[config.mk]
export PLATFORM = asap7
export DESIGN_NAME = clock_ctrl
export DESIGN_NICKNAME = d
export VERILOG_FILES = /design/src/rtl/clock_ctrl_pkg.sv /design/src/rtl/clock_ctrl_key_debounce.sv /design/src/rtl/clock_ctrl.sv
export SDC_FILE = /design/constraint.sdc
export NUM_CORES = 1
export LEC_CHECK = 0
export BUFFER_PORTS_ARGS = -buffer_cell BUFx2_ASAP7_75t_R
export CAP_MARGIN = 20
export CORE_AREA = 1 1 11.7 11.9
export CORNER = TC
export DETAILED_ROUTE_END_ITERATION = 12
export DIE_AREA = 0 0 12.7 12.9
export PLACE_DENSITY = 0.77
export SYNTH_ARGS = -nofsm -noshare
export SYNTH_HDL_FRONTEND = slang
export SYNTH_HIERARCHICAL = 1
export SYNTH_MINIMUM_KEEP_SIZE = 0
export SYNTH_SLANG_ARGS = --single-unit
[constraint.sdc]
# times in ps, capacitances in fF
create_clock -name clk -period 333 [get_ports clk]
set_clock_uncertainty 20 [all_clocks]
set_input_delay 66.6 -clock clk [delete_from_list [all_inputs] [get_ports clk]]
set_output_delay 66.6 -clock clk [all_outputs]
set_load 2 [all_outputs]
[src/rtl/clock_ctrl_pkg.sv]
// Shared types and defaults for the time-of-day key controller.
// Holds the state encodings, key indices, default timings and counter helpers.
package clock_ctrl_pkg;

    typedef enum logic [1:0] {
        ST_RUN      = 2'd0,
        ST_SET_MIN  = 2'd1,
        ST_SET_HOUR = 2'd2
    } state_e;

    localparam int KEY_SET  = 0;
    localparam int KEY_UP   = 1;
    localparam int KEY_VIEW = 2;
    localparam int KEY_FMT  = 3;
    localparam int NUM_KEYS = 4;

    localparam int DEB_CYCLES_DEF    = 20;
    localparam int REPEAT_DELAY_DEF  = 500;
    localparam int REPEAT_PERIOD_DEF = 100;
    localparam int TIMEOUT_DEF       = 5000;
    localparam int BLINK_HALF_DEF    = 250;

    // Bits needed by a down-counter that is loaded with n-1.
    function automatic int cnt_width(input int n);
        return (n > 1) ? $clog2(n) : 1;
    endfunction

    function automatic state_e next_set_state(input state_e s);
        case (s)
            ST_RUN:     return ST_SET_MIN;
            ST_SET_MIN: return ST_SET_HOUR;
            default:    return ST_RUN;
        endcase
    endfunction

endpackage

[src/rtl/clock_ctrl_key_debounce.sv]
// One key lane: two-flop synchronizer, debounce down-counter and press-event register.
// The level flips only after DEB_CYCLES consecutive disagreeing samples.
module key_debounce
    import clock_ctrl_pkg::*;
#(
    parameter int DEB_CYCLES = DEB_CYCLES_DEF
) (
    input  logic clk_i,
    input  logic clr_ni,
    input  logic key_i,
    output logic level_o,
    output logic press_o
);

    localparam int            DW       = cnt_width(DEB_CYCLES);
    localparam logic [DW-1:0] DEB_LOAD = DW'(DEB_CYCLES - 1);

    logic [1:0]    sync_q;
    logic [DW-1:0] cnt_q, cnt_d;
    logic          lvl_q, lvl_d;
    logic          lvl_dly_q;
    logic          press_q;

    always_comb begin
        cnt_d = DEB_LOAD;
        lvl_d = lvl_q;
        if (sync_q[1] != lvl_q) begin
            if (cnt_q == '0) begin
                lvl_d = ~lvl_q;
            end else begin
                cnt_d = cnt_q - DW'(1);
            end
        end
    end

    always_ff @(posedge clk_i or negedge clr_ni) begin
        if (!clr_ni) begin
            sync_q    <= '0;
            cnt_q     <= DEB_LOAD;
            lvl_q     <= 1'b0;
            lvl_dly_q <= 1'b0;
            press_q   <= 1'b0;
        end else begin
            sync_q    <= {sync_q[0], key_i};
            cnt_q     <= cnt_d;
            lvl_q     <= lvl_d;
            lvl_dly_q <= lvl_q;
            press_q   <= lvl_q & ~lvl_dly_q;
        end
    end

    assign level_o = lvl_q;
    assign press_o = press_q;

endmodule

[src/rtl/clock_ctrl.sv]
// Key-driven sequencer for the BCD time-of-day core: RUN / SET_MIN / SET_HOUR,
// manual increment pulses with auto-repeat, inactivity timeout and field blink.
module clock_ctrl
    import clock_ctrl_pkg::*;
#(
    parameter int DEB_CYCLES    = DEB_CYCLES_DEF,
    parameter int REPEAT_DELAY  = REPEAT_DELAY_DEF,
    parameter int REPEAT_PERIOD = REPEAT_PERIOD_DEF,
    parameter int TIMEOUT       = TIMEOUT_DEF,
    parameter int BLINK_HALF    = BLINK_HALF_DEF
) (
    input  logic       clk,
    input  logic       clr_n,
    input  logic       key_set,
    input  logic       key_up,
    input  logic       key_view,
    input  logic       key_fmt,
    output logic       enable,
    output logic       mode,
    output logic       madd,
    output logic       madd_sig,
    output logic       hadd,
    output logic       hadd_sig,
    output logic       hourMode,
    output logic       blink,
    output logic [1:0] state
);

    localparam int RPT_MAX = (REPEAT_DELAY > REPEAT_PERIOD) ? REPEAT_DELAY : REPEAT_PERIOD;
    localparam int RW      = cnt_width(RPT_MAX);
    localparam int TW      = cnt_width(TIMEOUT);
    localparam int BW      = cnt_width(BLINK_HALF);

    localparam logic [RW-1:0] RD_LOAD = RW'(REPEAT_DELAY - 1);
    localparam logic [RW-1:0] RP_LOAD = RW'(REPEAT_PERIOD - 1);
    localparam logic [TW-1:0] TO_LOAD = TW'(TIMEOUT - 1);
    localparam logic [BW-1:0] BL_LOAD = BW'(BLINK_HALF - 1);

    logic [NUM_KEYS-1:0] key_raw, key_lvl, key_prs;
    logic                p_set, p_up, p_view, p_fmt, any_press, up_lvl;
    logic                unused_lvl;

    assign key_raw = {key_fmt, key_view, key_up, key_set};

    for (genvar k = 0; k < NUM_KEYS; k++) begin : g_key
        key_debounce #(.DEB_CYCLES(DEB_CYCLES)) u_deb (
            .clk_i   (clk),
            .clr_ni  (clr_n),
            .key_i   (key_raw[k]),
            .level_o (key_lvl[k]),
            .press_o (key_prs[k])
        );
    end

    assign p_set      = key_prs[KEY_SET];
    assign p_up       = key_prs[KEY_UP];
    assign p_view     = key_prs[KEY_VIEW];
    assign p_fmt      = key_prs[KEY_FMT];
    assign any_press  = |key_prs;
    assign up_lvl     = key_lvl[KEY_UP];
    assign unused_lvl = key_lvl[KEY_SET] ^ key_lvl[KEY_VIEW] ^ key_lvl[KEY_FMT];

    state_e        state_q, state_d, pend_tgt_q, pend_tgt_d, tr_tgt;
    logic          pend_vld_q, pend_vld_d, state_chg_q, tr_req;
    logic          in_set, pulse_hi, to_hit, rpt_tick, up_req;
    logic [TW-1:0] to_cnt_q, to_cnt_d;
    logic [RW-1:0] rpt_cnt_q, rpt_cnt_d;
    logic          rpt_act_q, rpt_act_d;
    logic [BW-1:0] blink_cnt_q, blink_cnt_d;
    logic          enable_q, enable_d, mode_q, mode_d, mode_save_q, mode_save_d;
    logic          madd_q, madd_d, hadd_q, hadd_d;
    logic          madd_sig_q, madd_sig_d, hadd_sig_q, hadd_sig_d;
    logic          hour_q, hour_d, blink_q, blink_d;

    assign in_set   = (state_q != ST_RUN);
    assign pulse_hi = madd_q | hadd_q;
    assign to_hit   = (to_cnt_q == '0);
    assign rpt_tick = rpt_act_q && (rpt_cnt_q == '0) && up_lvl;

    always_ff @(posedge clk or negedge clr_n) begin
        if (!clr_n) begin
            state_q     <= ST_RUN;
            pend_vld_q  <= 1'b0;
            pend_tgt_q  <= ST_RUN;
            state_chg_q <= 1'b0;
        end else begin
            state_q     <= state_d;
            pend_vld_q  <= pend_vld_d;
            pend_tgt_q  <= pend_tgt_d;
            state_chg_q <= (state_d != state_q);
        end
    end

    // A transition requested while an increment pulse is high waits one cycle,
    // so the pulse never sits next to a select change.
    always_comb begin
        state_d    = state_q;
        pend_vld_d = 1'b0;
        pend_tgt_d = pend_tgt_q;
        tr_req     = 1'b0;
        tr_tgt     = state_q;
        if (pend_vld_q) begin
            tr_req = 1'b1;
            tr_tgt = pend_tgt_q;
        end else if (p_set) begin
            tr_req = 1'b1;
            tr_tgt = next_set_state(state_q);
        end else if (in_set && to_hit) begin
            tr_req = 1'b1;
            tr_tgt = ST_RUN;
        end
        if (tr_req) begin
            if (pulse_hi) begin
                pend_vld_d = 1'b1;
                pend_tgt_d = tr_tgt;
            end else begin
                state_d = tr_tgt;
            end
        end
    end

    assign up_req = in_set && (p_up || rpt_tick) && !tr_req && !pulse_hi && !state_chg_q;

    always_comb begin
        enable_d    = (state_d == ST_RUN);
        madd_sig_d  = (state_d == ST_SET_MIN);
        hadd_sig_d  = (state_d == ST_SET_HOUR);
        madd_d      = up_req && (state_q == ST_SET_MIN);
        hadd_d      = up_req && (state_q == ST_SET_HOUR);
        hour_d      = hour_q ^ p_fmt;
        mode_d      = mode_q;
        mode_save_d = mode_save_q;
        if (state_d != ST_RUN) begin
            mode_d = 1'b1;
            if (!in_set) begin
                mode_save_d = mode_q ^ p_view;
            end
        end else if (in_set) begin
            mode_d = mode_save_q;
        end else if (p_view) begin
            mode_d = ~mode_q;
        end
        blink_d     = blink_q;
        blink_cnt_d = blink_cnt_q;
        if (state_q == ST_RUN || state_d == ST_RUN) begin
            blink_d     = 1'b0;
            blink_cnt_d = BL_LOAD;
        end else if (blink_cnt_q == '0) begin
            blink_d     = ~blink_q;
            blink_cnt_d = BL_LOAD;
        end else begin
            blink_cnt_d = blink_cnt_q - BW'(1);
        end
    end

    always_comb begin
        to_cnt_d = to_cnt_q;
        if (!in_set || any_press) begin
            to_cnt_d = TO_LOAD;
        end else if (!to_hit) begin
            to_cnt_d = to_cnt_q - TW'(1);
        end
        rpt_act_d = rpt_act_q;
        rpt_cnt_d = rpt_cnt_q;
        if (!in_set || !up_lvl || (state_d != state_q)) begin
            rpt_act_d = 1'b0;
        end else if (up_req && p_up) begin
            rpt_act_d = 1'b1;
            rpt_cnt_d = RD_LOAD;
        end else if (rpt_tick) begin
            rpt_cnt_d = RP_LOAD;
        end else if (rpt_act_q && (rpt_cnt_q != '0)) begin
            rpt_cnt_d = rpt_cnt_q - RW'(1);
        end
    end

    always_ff @(posedge clk or negedge clr_n) begin
        if (!clr_n) begin
            to_cnt_q    <= TO_LOAD;
            rpt_cnt_q   <= RD_LOAD;
            rpt_act_q   <= 1'b0;
            blink_cnt_q <= BL_LOAD;
            blink_q     <= 1'b0;
            enable_q    <= 1'b1;
            mode_q      <= 1'b1;
            mode_save_q <= 1'b1;
            madd_q      <= 1'b0;
            hadd_q      <= 1'b0;
            madd_sig_q  <= 1'b0;
            hadd_sig_q  <= 1'b0;
            hour_q      <= 1'b0;
        end else begin
            to_cnt_q    <= to_cnt_d;
            rpt_cnt_q   <= rpt_cnt_d;
            rpt_act_q   <= rpt_act_d;
            blink_cnt_q <= blink_cnt_d;
            blink_q     <= blink_d;
            enable_q    <= enable_d;
            mode_q      <= mode_d;
            mode_save_q <= mode_save_d;
            madd_q      <= madd_d;
            hadd_q      <= hadd_d;
            madd_sig_q  <= madd_sig_d;
            hadd_sig_q  <= hadd_sig_d;
            hour_q      <= hour_d;
        end
    end

    assign enable   = enable_q;
    assign mode     = mode_q;
    assign madd     = madd_q;
    assign hadd     = hadd_q;
    assign madd_sig = madd_sig_q;
    assign hadd_sig = hadd_sig_q;
    assign hourMode = hour_q;
    assign blink    = blink_q;
    assign state    = state_q;

endmodule

### After elaboration in Yosys (flattened, before gate mapping)

Index checks and enable logic that the tools add are counted.

| cells by class | value |
|---|---|
| eq/ne operators | 10 |
| bitwise gates (word level) | 19 |
| add/sub/neg operators | 7 |
| reductions and logical operators | 45 |
| mux-type cells | 33 |

Operator list:

| cell | number |
|---|---|
| two-way mux 5 bit | 8 |
| two-way mux 9 bit | 3 |
| two-way mux 13 bit | 2 |
| zero test 5 bit | 4 |
| subtractor 5 x 1 -> 5 bit (second input constant) | 4 |
| two-way mux 8 bit | 2 |
| AND reduction 2 bit | 7 |
| zero test 13 bit | 1 |
| subtractor 13 x 1 -> 13 bit (second input constant) | 1 |
| two-way mux 1 bit | 12 |
| inverter 1 bit | 12 |
| logical AND 1 bit | 11 |
| two-way mux 2 bit | 5 |
| zero test 9 bit | 1 |
| nonzero test 9 bit | 1 |
| subtractor 9 x 1 -> 9 bit (second input constant) | 1 |
| zero test 8 bit | 1 |
| nonzero test 2 bit | 4 |
| subtractor 8 x 1 -> 8 bit (second input constant) | 1 |
| nonzero test 3 bit | 2 |
| zero test 1 bit | 5 |
| logical OR 1 bit | 5 |
| bitwise AND 1 bit | 4 |
| == test 2 x 1 -> 1 bit (second input constant) | 2 |
| 9 further kinds | 15 |

| storage, ports and cells | value |
|---|---|
| word-level logic and storage cells | 151 |
| flip-flop bits (word level) | 86 |
| output and inout bits | 10 |

### Logic depth before layout (Yosys ltp)

Gate-level depths: netlist of the first run.

| logic depth | value |
|---|---|
| depth in word-level cells | 12 |
| depth in mapped cells | 8 |
| mapped depth without buffers | 7 |

### By module

Netlist of the first run, hierarchy kept.

By module, submodules not included:

| module | times used | seq. area each (µm²) | area each (µm²) | cells an instance |
|---|---|---|---|---|
| clock_ctrl | 1 | 17.438 | 38.287 | 245 |
| key_debounce (g_key[1].u_deb ...) | 3 | 3.791 | 6.094 | 34 |
| key_debounce (g_key[0].u_deb) | 1 | 3.791 | 5.934 | 31 |

### Worst setup path after synthesis of the first run

Ideal clock, no wire load.

| path | value |
|---|---|
| kind | reg-to-reg |
| start point | register to_cnt_q[8] |
| end point | register rpt_cnt_q[3] |
| arrival time | 296.4 ps |
| period minus slack after synthesis | 345.0 ps |
| data required time | 284.5 ps |
| path buffers | 1 |
| stages on the path, launching flop included | 8 |
| setup slack | -12.0 ps |
| setup time | 28.5 ps |
| path through | DFFASRHQNx1 -> AND5x2 -> AO31x2 -> OR3x1 -> AO32x1 -> BUFx6f -> OR5x2 -> OAI21x1 |

| between the ends | value |
|---|---|
| longest elaborated chain between the ends | 12 |

RTL lines:

| item | line | source |
|---|---|---|
| start: declaration | clock_ctrl.sv:66 | `logic [TW-1:0] to_cnt_q, to_cnt_d;` |
| start signal: assignment | clock_ctrl.sv:193 | `to_cnt_q <= to_cnt_d;` |
| zero test 13 bit * | clock_ctrl.sv:77 | `assign to_hit = (to_cnt_q == '0);` |
| logical AND 1 bit * | clock_ctrl.sv:108 | `end else if (in_set && to_hit) begin` |
| parallel branches: the longest is 10 deep, another holds two-way mux 2 bit | n/a |  |
| end signal: assignment | clock_ctrl.sv:194 | `rpt_cnt_q <= rpt_cnt_d;` |
| end: declaration | clock_ctrl.sv:67 | `logic [RW-1:0] rpt_cnt_q, rpt_cnt_d;` |

Every way passes the cells marked *.
A chain may end at the register's enable or synchronous reset.

### Worst setup path after layout of the first run

| path | value |
|---|---|
| start point | register state_q[1], in the netlist state[1] |
| end point | register rpt_cnt_q[1] |

| between the ends | value |
|---|---|
| longest elaborated chain between the ends | 12 |

RTL lines:

| item | line | source |
|---|---|---|
| start: declaration | clock_ctrl.sv:63 | `state_e state_q, state_d, pend_tgt_q, pend_tgt_d, tr_tgt;` |
| start signal: assignment | clock_ctrl.sv:87 | `state_q <= state_d;` |
| parallel branches: the longest is 12 deep, another holds == test 2 x 1 -> 1 bit | n/a |  |

Several ways; the timed one is not identified.

==> reports/qor.csv, run 1 <==
stage;metric;value;unit
setup_path;worst r2r path cells;7;
detailed_routing;DRC;0;
detailed_routing;drt wl/cell;1.50;um
detailed_routing;Final ANT Viol Nets;0;
power;Net Sw Frac;0.388;
timing;Slew Viols, Final;0;
timing;setup slack after layout;6.32;ps
synth;Seq/Total Area, Yosys;0.522;
hold_path;worst hold path type;in2async;
synth;flops & latches, synth;86;
setup_path;Worst Setup Path Type;reg2reg;
power;Clk pwr share;0.151;
global_routing;M4 Resource Use GR;0.0161;
setup_path;max incr delay on CP;71;ps
clock_network;worst skew pair latency;65;ps
power;Worst VDD drop;7.30;mV
global_routing;M3 usage;0.157;
place;GPL Wtd Cong;0.564;
layout;non-filler cells, final;614;
clock_network;CTS buffer count;9;
power;logic gate share of total power;0.484;
floorplan;Site Rows;40;
clock_network;Clock Tree Buf Depth;2;
synth;Synth area leader;DFFASRHQNx1;
detailed_routing;vias post-DR;3753;
layout;Ant. Diodes;0;
floorplan;Die Y;12.9;um
setup_path;CP Depth;7;
synth;Yosys cell types;44;
layout;register area;32.6;um2
power;Leak;57.7;nW
setup_path;critical path's top delay family;compound AO/OA/AOI/OAI gates;
timing;max_slew headroom;0.680;
layout;area delta synth->final;20.2;%
setup_path;WP data required;359;ps
place;placed cell count;584;
global_routing;M2 usage;0.166;
synth;Netlist Area Pre-Place;62.5;um2
global_routing;remaining global-route overflow;0;
global_routing;GRT Total Usage;0.0748;
layout;area occupied by multi-input gates;26.8;um2
setup_path;Worst Setup Start Kind;register;
floorplan;I/O pin total;16;
layout;post-layout net count;535;
synth;synth top area cells;DFFASRHQNx1 52%, XNOR2x2 6.2%, AND2x2 3.2%;
timing;RSZ-0062 raised after global routing;true;
detailed_routing;WL M3;484;um
timing;Hold Vio Cnt, Final;0;
setup_path;cell mode on critical path;OR3x1;
synth;ys async rst share;1.00;
power;Switch Pwr;0.439;mW
setup_path;worst-path fanout max;6;
place;PortBufs;15;
floorplan;Die Wd;12.7;um
setup_path;reg2reg setup slack;6;ps
floorplan;core area;115;um2
floorplan;Initial Utilization;0.544;
detailed_routing;DR pass1 iterations;3;
detailed_routing;DR WL M4;65;um
synth;Post-Synthesis Cells;378;
place;dpl hpwl;686;um
detailed_routing;Routed Wire Length;922;um
setup_path;critical-path cell list;AND2x2, OR3x1, OA211x2, AO32x2, BUFx3, OR3x1, AOI22x1;
timing;final setup fails;0;
detailed_routing;DRT M2 WL;347;um
clock_network;clock root cell;BUFx4;
synth;Synth top area share;0.522;
synth;Mean Syn Cell Area;0.165;um2
setup_path;Slowest cell on crit path;DFFASRHQNx1;
run;max_cap viols;0;
clock_network;Clock Pin Slew Worst Setup and Hold Paths;27;ps
detailed_routing;vias per inst;6.11;
floorplan;full die area;164;um2
synth;Ys Warns;36;
layout;share of layout cells above drive strength 1;0.380;
global_routing;vias in the first global route;3700;
timing;Final period util;0.981;
status;status;finished, final reports clean;
clock_network;CTS tree;built;
setup_path;Arr. time, crit path;353;ps
timing;fmax;3060;MHz
clock_network;H-tree depth;3;
global_routing;first-pass GRT wire length;1.64;mm
global_routing;largest net degree at the start of global routing;27;
place;pre-CTS setup slack;-1.01;ps
layout;post-layout util;0.654;
layout;fill count;581;
timing;min Tclk post-route;327;ps
layout;commonest cells after routing, fill and taps aside;86 x DFFASRHQNx1, 86 x TIEHIx1, 45 x INVx1, 33 x BUFx3, 24 x XNOR2x2;
clock_network;CTS sink cnt;86;
global_routing;gr busiest metal;M2;
power;P per Cell Area;15100;nW/um2
setup_path;CP endpoint kind;register;
timing;Least-Margin Pin Slew;103;ps
setup_path;Buf/Inv on CP;1;
detailed_routing;DRC marker count from the first detailed-route iteration;136;
synth;Synth Flop Type;DFFASRHQNx1;
power;Reg power frac;0.365;
power;Internal;0.692;mW
## Yosys cell counts, types with 2 or more instances
master	number
XOR2x2	7
AND5x2	2
AND3x2	8
BUFx2	2
NOR2x1	13
BUFx6f	2
AND4x1	3
OA21x2	15
NAND2x1	17
AND4x2	3
OAI21x1	16
XNOR2x2	24
DFFASRHQNx1	86
NOR2x2	2
OR3x1	15
AO21x2	2
AND3x4	3
OR5x2	2
AND2x2	23
OR2x2	11
INVx1	45
AND5x1	6
OR2x4	4
OA211x2	2
AO31x2	3
AOI21x1	10
AO21x1	10
AND3x1	19
TIEHIx1	5
AOI22x1	3
OA31x2	2
## registers in the layout, indices dropped and copies added, names as in the netlist, 2 cells and up
signal,cells
g_key.u_deb/sync_q,8
g_key.u_deb/lvl_dly_q,4
g_key.u_deb/cnt_q,20
state,2
pend_tgt_q,2
g_key.u_deb/press_o,4
g_key.u_deb/level_o,4
rpt_cnt_q,9
blink_cnt_q,8
to_cnt_q,13
## stage by stage
step | power [mW] | instance area (um2) | setup TNS, ps | hold slack (ps)
after floorplan | 0.866 | 66.0 | -18.4 | 19.9
after global placement | 0.954 | 72.2 | 0 | 27.0
after global routing | 1.18 | 75.1 | -0.0891 | 3.23
final | 1.13 | 75.1 | 0 | 4.96
after detailed placement | 0.962 | 72.2 | -1.01 | 28.1
after CTS | 1.13 | 74.8 | 0 | 5.16
## routing by layer
layer / vias up / part of all wire
M7: - / 0
M6: 0 / 0
M5: 0 / 0.025
M4: 23 / 0.070
M3: 157 / 0.52
M2: 2110 / 0.38
M1: 1463 / -
## worst paths after layout
kind,from,end
worst max register to register,state[1]$_DFF_PN0_,rpt_cnt_q[1]$_DFFE_PN1P_
worst min-delay path,clr_n,g_key[1].u_deb/cnt_q[2]$_DFF_PN0_
max in group asynchronous,clr_n,to_cnt_q[1]$_DFFE_PN1P_
min in group clk,key_fmt,g_key[3].u_deb/sync_q[0]$_DFF_PN0_
worst max-delay path,state[1]$_DFF_PN0_,rpt_cnt_q[1]$_DFFE_PN1P_
worst min register to register,g_key[0].u_deb/sync_q[0]$_DFF_PN0_,g_key[0].u_deb/sync_q[1]$_DFF_PN0_
## worst reg2reg max path, delay by kind of cell, from the launching register on
kind / cells / stage delay [ps]
AND/OR/NAND/NOR: 3 / 89
buffers and inverters: 1 / 30
AO/OA/AOI/OAI: 3 / 98
flip-flops: 1 / 71
## power groups by stage
| stage | sequential [mW] | combinational [mW] | clock (mW) |
|---|---|---|---|
| after global placement | 0.420 | 0.534 | 0 |
| after CTS | 0.414 | 0.544 | 0.174 |
| after detailed placement | 0.422 | 0.540 | 0 |
| after floorplan | 0.416 | 0.450 | 0 |
| final | 0.413 | 0.547 | 0.171 |
| after global routing | 0.419 | 0.574 | 0.183 |
## area by class of cell
cell class	count	area share
Tap cell	80	0.0311
Inverter	46	0.0272
Clock inverter	7	0.00796
Tie cell	86	0.0501
Timing Repair Buffer	67	0.0813
Sequential cell	86	0.434
Multi-Input combinational cell	233	0.356
Clock buffer	9	0.0122
## logic make-up (layout without fill, tap and decap cells)
family	Yosys count	in the layout	share of synthesized area
AOI/OAI and AO/OA	66	66	0.126
xor gates and xnor gates	32	32	0.0823
buffers and inverters	54	129	0.0476
DFF	86	86	0.522
other	5	86	0.00350
and+or+nand+nor	135	135	0.219
## what timing repair did
item	CTS	global route
gates resized for setup	1	5
hold endpoints to repair	14	0
hold buffers	9	0
pin swaps	1	2
endpoints found under the setup margin	4	9
setup buffers	3	2
(Power assumes the default switching activity.)
==> run 2, diff against run 1 <==
--- a/config.mk
+++ b/config.mk
@@ -12,6 +12,7 @@
 export DETAILED_ROUTE_END_ITERATION = 12
 export DIE_AREA = 0 0 12.7 12.9
 export PLACE_DENSITY = 0.77
+export REMOVE_ABC_BUFFERS = 1
 export SYNTH_ARGS = -nofsm -noshare
 export SYNTH_HDL_FRONTEND = slang
 export SYNTH_HIERARCHICAL = 1
==> run 2 against run 1 <==
Count of clock-buffer cells in the layout is 3 higher. Sequential power hardly changed. Clock power is 12% higher. Design area hardly changed. Sequential share of layout area hardly changed.
==> reports/qor.csv, run 2 (synthesis gave the netlist of run 1 again) <==
stage;metric;value;unit
status;status;finished, final reports clean;
floorplan;I/O pin total;16;
floorplan;Site Rows;40;
detailed_routing;drt wl/cell;1.54;um
timing;Final period util;0.967;
timing;Slew Viols, Final;0;
timing;final setup fails;0;
layout;Design Area, Final;75.1;um2
global_routing;largest net degree at the start of global routing;41;
setup_path;worst-path fanout max;7;
detailed_routing;DRC;0;
layout;area delta synth->final;20.1;%
timing;Hold Vio Cnt, Final;0;
setup_path;critical-path cell list;AND5x2, BUFx3, NAND3x2, AND3x1, OAI21x1, BUFx6f, OR3x1, AOI22x1;
run;max_cap viols;0;
clock_network;CTS buffer count;9;
hold_path;worst hold path type;in2async;
layout;post-layout net count;534;
floorplan;full die area;164;um2
clock_network;Clock Tree Buf Depth;2;
layout;Ant. Diodes;0;
power;Leak;56.9;nW
timing;Least-Margin Pin Slew;81.3;ps
detailed_routing;DRC marker count from the first detailed-route iteration;106;
setup_path;max incr delay on CP;67;ps
floorplan;core area;115;um2
detailed_routing;vias per inst;6.28;
clock_network;H-tree depth;3;
timing;RSZ-0062 raised after global routing;false;
global_routing;remaining global-route overflow;0;
setup_path;Arr. time, crit path;347;ps
timing;max_slew headroom;0.746;
detailed_routing;DR pass1 iterations;4;
timing;min Tclk post-route;322;ps
place;dpl hpwl;702;um
setup_path;Worst Setup Path Type;reg2reg;
timing;final hold slack;10.8;ps
setup_path;CP endpoint kind;register;
layout;Regs by FF count;g_key.u_deb/cnt_q (20), to_cnt_q (13), rpt_cnt_q (9);
power;P per Cell Area;15400;nW/um2
clock_network;worst skew pair latency;64;ps
clock_network;Clock Pin Slew Worst Setup and Hold Paths;27;ps
place;placed cell count;583;
setup_path;Buf/Inv on CP;2;
clock_network;clock root cell;BUFx4;
global_routing;vias in the first global route;3589;
layout;post-layout util;0.654;
power;Worst VDD drop;6.70;mV
global_routing;GRT Total Usage;0.0748;
layout;Reg with most FFs;g_key.u_deb/cnt_q;
place;GPL Wtd Cong;0.570;
timing;fmax;3110;MHz
clock_network;CTS tree;built;
layout;share of layout cells above drive strength 1;0.373;
setup_path;Worst Setup Start Kind;register;
detailed_routing;vias post-DR;3849;
setup_path;Slowest cell on crit path;DFFASRHQNx1;
place;PortBufs;15;
setup_path;critical path's top delay family;simple AND/OR/NAND/NOR gates;
floorplan;Die Y;12.9;um
place;Placed Area;72.1;um2
setup_path;WP data required;358;ps
floorplan;Initial Utilization;0.544;
layout;max reg flops;20;
layout;commonest cells after routing, fill and taps aside;86 x DFFASRHQNx1, 86 x TIEHIx1, 45 x INVx1, 34 x BUFx3, 25 x BUFx2;
floorplan;Die Wd;12.7;um
global_routing;first-pass GRT wire length;1.62;mm
clock_network;CTS sink cnt;86;
detailed_routing;Routed Wire Length;945;um
layout;non-filler cells, final;613;
power;total power;1.16;mW
detailed_routing;Final ANT Viol Nets;0;
-- run 2: final timing paths --
| kind | startpoint | endpoint | slack [ps] | depth (start not counted) |
|---|---|---|---|---|
| worst max-delay path | to_cnt_q[11]$_DFFE_PN0P_ | rpt_cnt_q[5]$_DFFE_PN1P_ | 11 | 8 |
| worst min-delay path | clr_n | to_cnt_q[9]$_DFFE_PN1P_ | 11 | 3 |
| worst max register to register | to_cnt_q[11]$_DFFE_PN0P_ | rpt_cnt_q[5]$_DFFE_PN1P_ | 11 | 8 |
| worst min register to register | g_key[1].u_deb/sync_q[0]$_DFF_PN0_ | g_key[1].u_deb/sync_q[1]$_DFF_PN0_ | 21 | 1 |
| max in group asynchronous | clr_n | g_key[1].u_deb/cnt_q[1]$_DFF_PN1_ | 189 | 4 |
| min in group clk | key_view | g_key[2].u_deb/sync_q[0]$_DFF_PN0_ | 14 | 3 |
-- run 2: worst reg2reg max path, stage delays in order (launching register included) --
cell         delay, ps
DFFASRHQNx1         67
AND5x2              39
BUFx3               26
NAND3x2             22
AND3x1              34
OAI21x1             19
BUFx6f              27
OR3x1               33
AOI22x1             15
-- run 2: cell type report --
cell class	count	area, um2
clock buffers	12	1.47
clock inverters	4	0.335
fillers	549	39.8
inverters	46	2.04
multi-input cells	234	26.8
flip-flops and latches	86	32.6
well taps	80	2.33
tie cells	86	3.76
repair buffers	65	5.73
-- run 2: power by group --
part	internal (mW)	switching, mW	total, mW
Clock	0.0870	0.104	0.191
Combinational	0.284	0.271	0.555
Sequential	0.353	0.0606	0.413
-- run 2: timing repair --
item,in CTS,in global routing
hold buffers,11,0
hold endpoints to repair,21,0
gates cloned,1,0
setup buffers,0,2
gates resized for setup,0,3
pin swaps,1,2
setup endpoints to repair,3,6
-- run 2: routing by layer --
| metal | track usage | wire length, um | vias up |
|---|---|---|---|
| M1 | - | - | 1462 |
| M6 | 0 | 0 | 0 |
| M5 | 0.0235 | 16 | 0 |
| M7 | 0 | 0 | - |
| M4 | 0.0166 | 80 | 19 |
| M3 | 0.158 | 501 | 181 |
| M2 | 0.169 | 346 | 2187 |
-- run 2: per-stage QoR --
stage / setup TNS (ps) / setup WS (ps)
3_3_place_gp: 0 / 6.86
5_1_grt: 0 / 2.10
3_5_place_dp: 0 / 1.66
4_1_cts: 0 / 3.68
2_1_floorplan: -123 / -28.8
6_report: 0 / 11.1
==> run 3, diff against run 2 <==
--- a/config.mk
+++ b/config.mk
@@ -11,7 +11,7 @@
 export CORNER = TC
 export DETAILED_ROUTE_END_ITERATION = 12
 export DIE_AREA = 0 0 12.7 12.9
-export PLACE_DENSITY = 0.77
+export PLACE_DENSITY = 0.75
 export REMOVE_ABC_BUFFERS = 1
 export SYNTH_ARGS = -nofsm -noshare
 export SYNTH_HDL_FRONTEND = slang
==> run 3 against run 2 <==
Utilization is 0.076 points higher. First-iteration DRC count is 15% lower. Sequential cell count did not move. Largest cell class unchanged. Critical path depth fell by 1. Sequential power hardly changed. Global-route usage down 0.13 points. Fmax fell by 1.5%.
==> reports/qor.csv, run 3 (synthesis gave the netlist of run 1 again) <==
stage;metric;value;unit
floorplan;core area;115;um2
place;PortBufs;15;
timing;final hold slack;6.15;ps
power;Worst VDD drop;6.70;mV
clock_network;worst skew pair latency;64;ps
layout;non-filler cells, final;613;
clock_network;CTS sink cnt;86;
timing;final setup fails;0;
detailed_routing;Final ANT Viol Nets;0;
timing;Hold Vio Cnt, Final;0;
setup_path;worst r2r path cells;7;
clock_network;CTS buffer count;9;
timing;TNS Setup;0;ps
global_routing;GRT Total Usage;0.0735;
layout;Reg with most FFs;g_key.u_deb/cnt_q;
setup_path;Buf/Inv on CP;1;
clock_network;Clock Pin Slew Worst Setup and Hold Paths;25;ps
setup_path;max incr delay on CP;72;ps
setup_path;Worst Setup Path Type;reg2reg;
detailed_routing;Routed Wire Length;929;um
place;dpl hpwl;692;um
layout;Ant. Diodes;0;
setup_path;Worst Setup Start Kind;register;
detailed_routing;drt wl/cell;1.52;um
floorplan;Initial Utilization;0.544;
timing;Least-Margin Pin Slew;102;ps
clock_network;Clock Tree Buf Depth;2;
setup_path;CP endpoint kind;register;
detailed_routing;DRC;0;
setup_path;critical-path cell list;AND2x2, OR3x1, OA211x2, AO32x2, BUFx6f, NOR2x2, AO22x2;
floorplan;I/O pin total;16;
clock_network;CTS tree;built;
detailed_routing;vias post-DR;3782;
timing;Final period util;0.982;
hold_path;worst hold path type;in2async;
floorplan;Die Wd;12.7;um
timing;min Tclk post-route;327;ps
layout;post-layout util;0.654;
setup_path;CP startpoint;state[1]$_DFF_PN0_;
layout;post-layout net count;535;
timing;Slew Viols, Final;0;
setup_path;Arr. time, crit path;353;ps
layout;commonest cells after routing, fill and taps aside;86 x DFFASRHQNx1, 86 x TIEHIx1, 45 x INVx1, 36 x BUFx3, 25 x BUFx2;
timing;max_slew headroom;0.681;
global_routing;remaining global-route overflow;0;
setup_path;CP Depth;7;
floorplan;Die Y;12.9;um
place;GPL Wtd Cong;0.563;
floorplan;full die area;164;um2
layout;share of layout cells above drive strength 1;0.377;
detailed_routing;DRC marker count from the first detailed-route iteration;90;
power;P per Cell Area;15300;nW/um2
run;max_cap viols;0;
setup_path;reg2reg start;state[1]$_DFF_PN0_;
global_routing;largest net degree at the start of global routing;31;
layout;Regs by FF count;g_key.u_deb/cnt_q (20), to_cnt_q (13), rpt_cnt_q (9);
place;placed cell count;584;
global_routing;first-pass GRT wire length;1.59;mm
timing;fmax;3060;MHz
setup_path;WP data required;359;ps
setup_path;Slowest cell on crit path;DFFASRHQNx1;
setup_path;critical path's top delay family;compound AO/OA/AOI/OAI gates;
clock_network;clock root cell;BUFx4;
clock_network;H-tree depth;3;
global_routing;vias in the first global route;3553;
setup_path;worst-path fanout max;8;
floorplan;Site Rows;40;
detailed_routing;vias per inst;6.17;
layout;max reg flops;20;
status;status;finished, final reports clean;
detailed_routing;DR pass1 iterations;4;
layout;area delta synth->final;20.3;%
power;Leak;57.7;nW
-- run 3: changes by cell type in the layout (fill, tap and decap cells not counted) --
cell	delta
BUFx3	+2
INVx4	-1
NOR2x1	-1
BUFx8	-2
BUFx6f	+2
AND4x2	+1
INVx3	-1
BUFx10	+1
AND4x1	-1
-- run 3: path summary, 6_finish.rpt --
check,end,slack (ps)
max in group asynchronous,rpt_cnt_q[6]$_DFFE_PN1P_,173
min reg2reg,g_key[1].u_deb/sync_q[1]$_DFF_PN0_,26
max,rpt_cnt_q[8]$_DFFE_PN1P_,6
min in group clk,g_key[2].u_deb/sync_q[0]$_DFF_PN0_,15
min,blink_cnt_q[1]$_DFF_PN0_,6
max reg2reg,rpt_cnt_q[8]$_DFFE_PN1P_,6
-- run 3: metal layers --
| layer | part of all wire | GRT usage | up-vias | wire (um) |
|---|---|---|---|---|
| M4 | 0.079 | 0.0212 | 16 | 73 |
| M2 | 0.38 | 0.169 | 2140 | 355 |
| M1 | - | - | 1462 | - |
| M3 | 0.52 | 0.150 | 164 | 484 |
| M6 | 0 | 0 | 0 | 0 |
| M5 | 0.016 | 0.0209 | 0 | 15 |
| M7 | 0 | 0 | - | 0 |
-- run 3: layout make-up --
cell class	count	area [um2]
Sequential cell	86	32.6
Clock inverter	2	0.175
Tie cell	86	3.76
Timing Repair Buffer	67	6.05
Clock buffer	13	1.47
Tap cell	80	2.33
Multi-Input combinational cell	233	26.7
Fill cell	547	39.7
Inverter	46	2.04
-- run 3: power by group --
part	internal (mW)	total (mW)	switching [mW]
clock network	0.0827	0.182	0.0991
registers	0.353	0.413	0.0600
logic	0.284	0.555	0.270
total	0.720	1.15	0.429
-- run 3: timing repair --
item                                   CTS  global route
hold buffers                             9             0
setup endpoints to repair                1             8
gates resized for setup                  0             5
setup buffers                            1             4
endpoints found under the hold margin   10             0
pin swaps                                1             3
-- run 3: worst reg2reg max path: stages (launching register included) --
cell and delay, ps:
DFFASRHQNx1 72, AND2x2 29, OR3x1 28, OA211x2 35
AO32x2 46, BUFx6f 27, NOR2x2 24, AO22x2 29
-- run 3: per-stage QoR --
step           area (um2)  setup WS (ps)  total power [mW]
2_1_floorplan        65.1          -28.8             0.843
3_3_place_gp         72.2           9.77             0.958
3_5_place_dp         72.2           4.22             0.968
4_1_cts              74.7          0.725              1.15
5_1_grt              75.2          -1.10              1.19
6_report             75.2           6.13              1.15
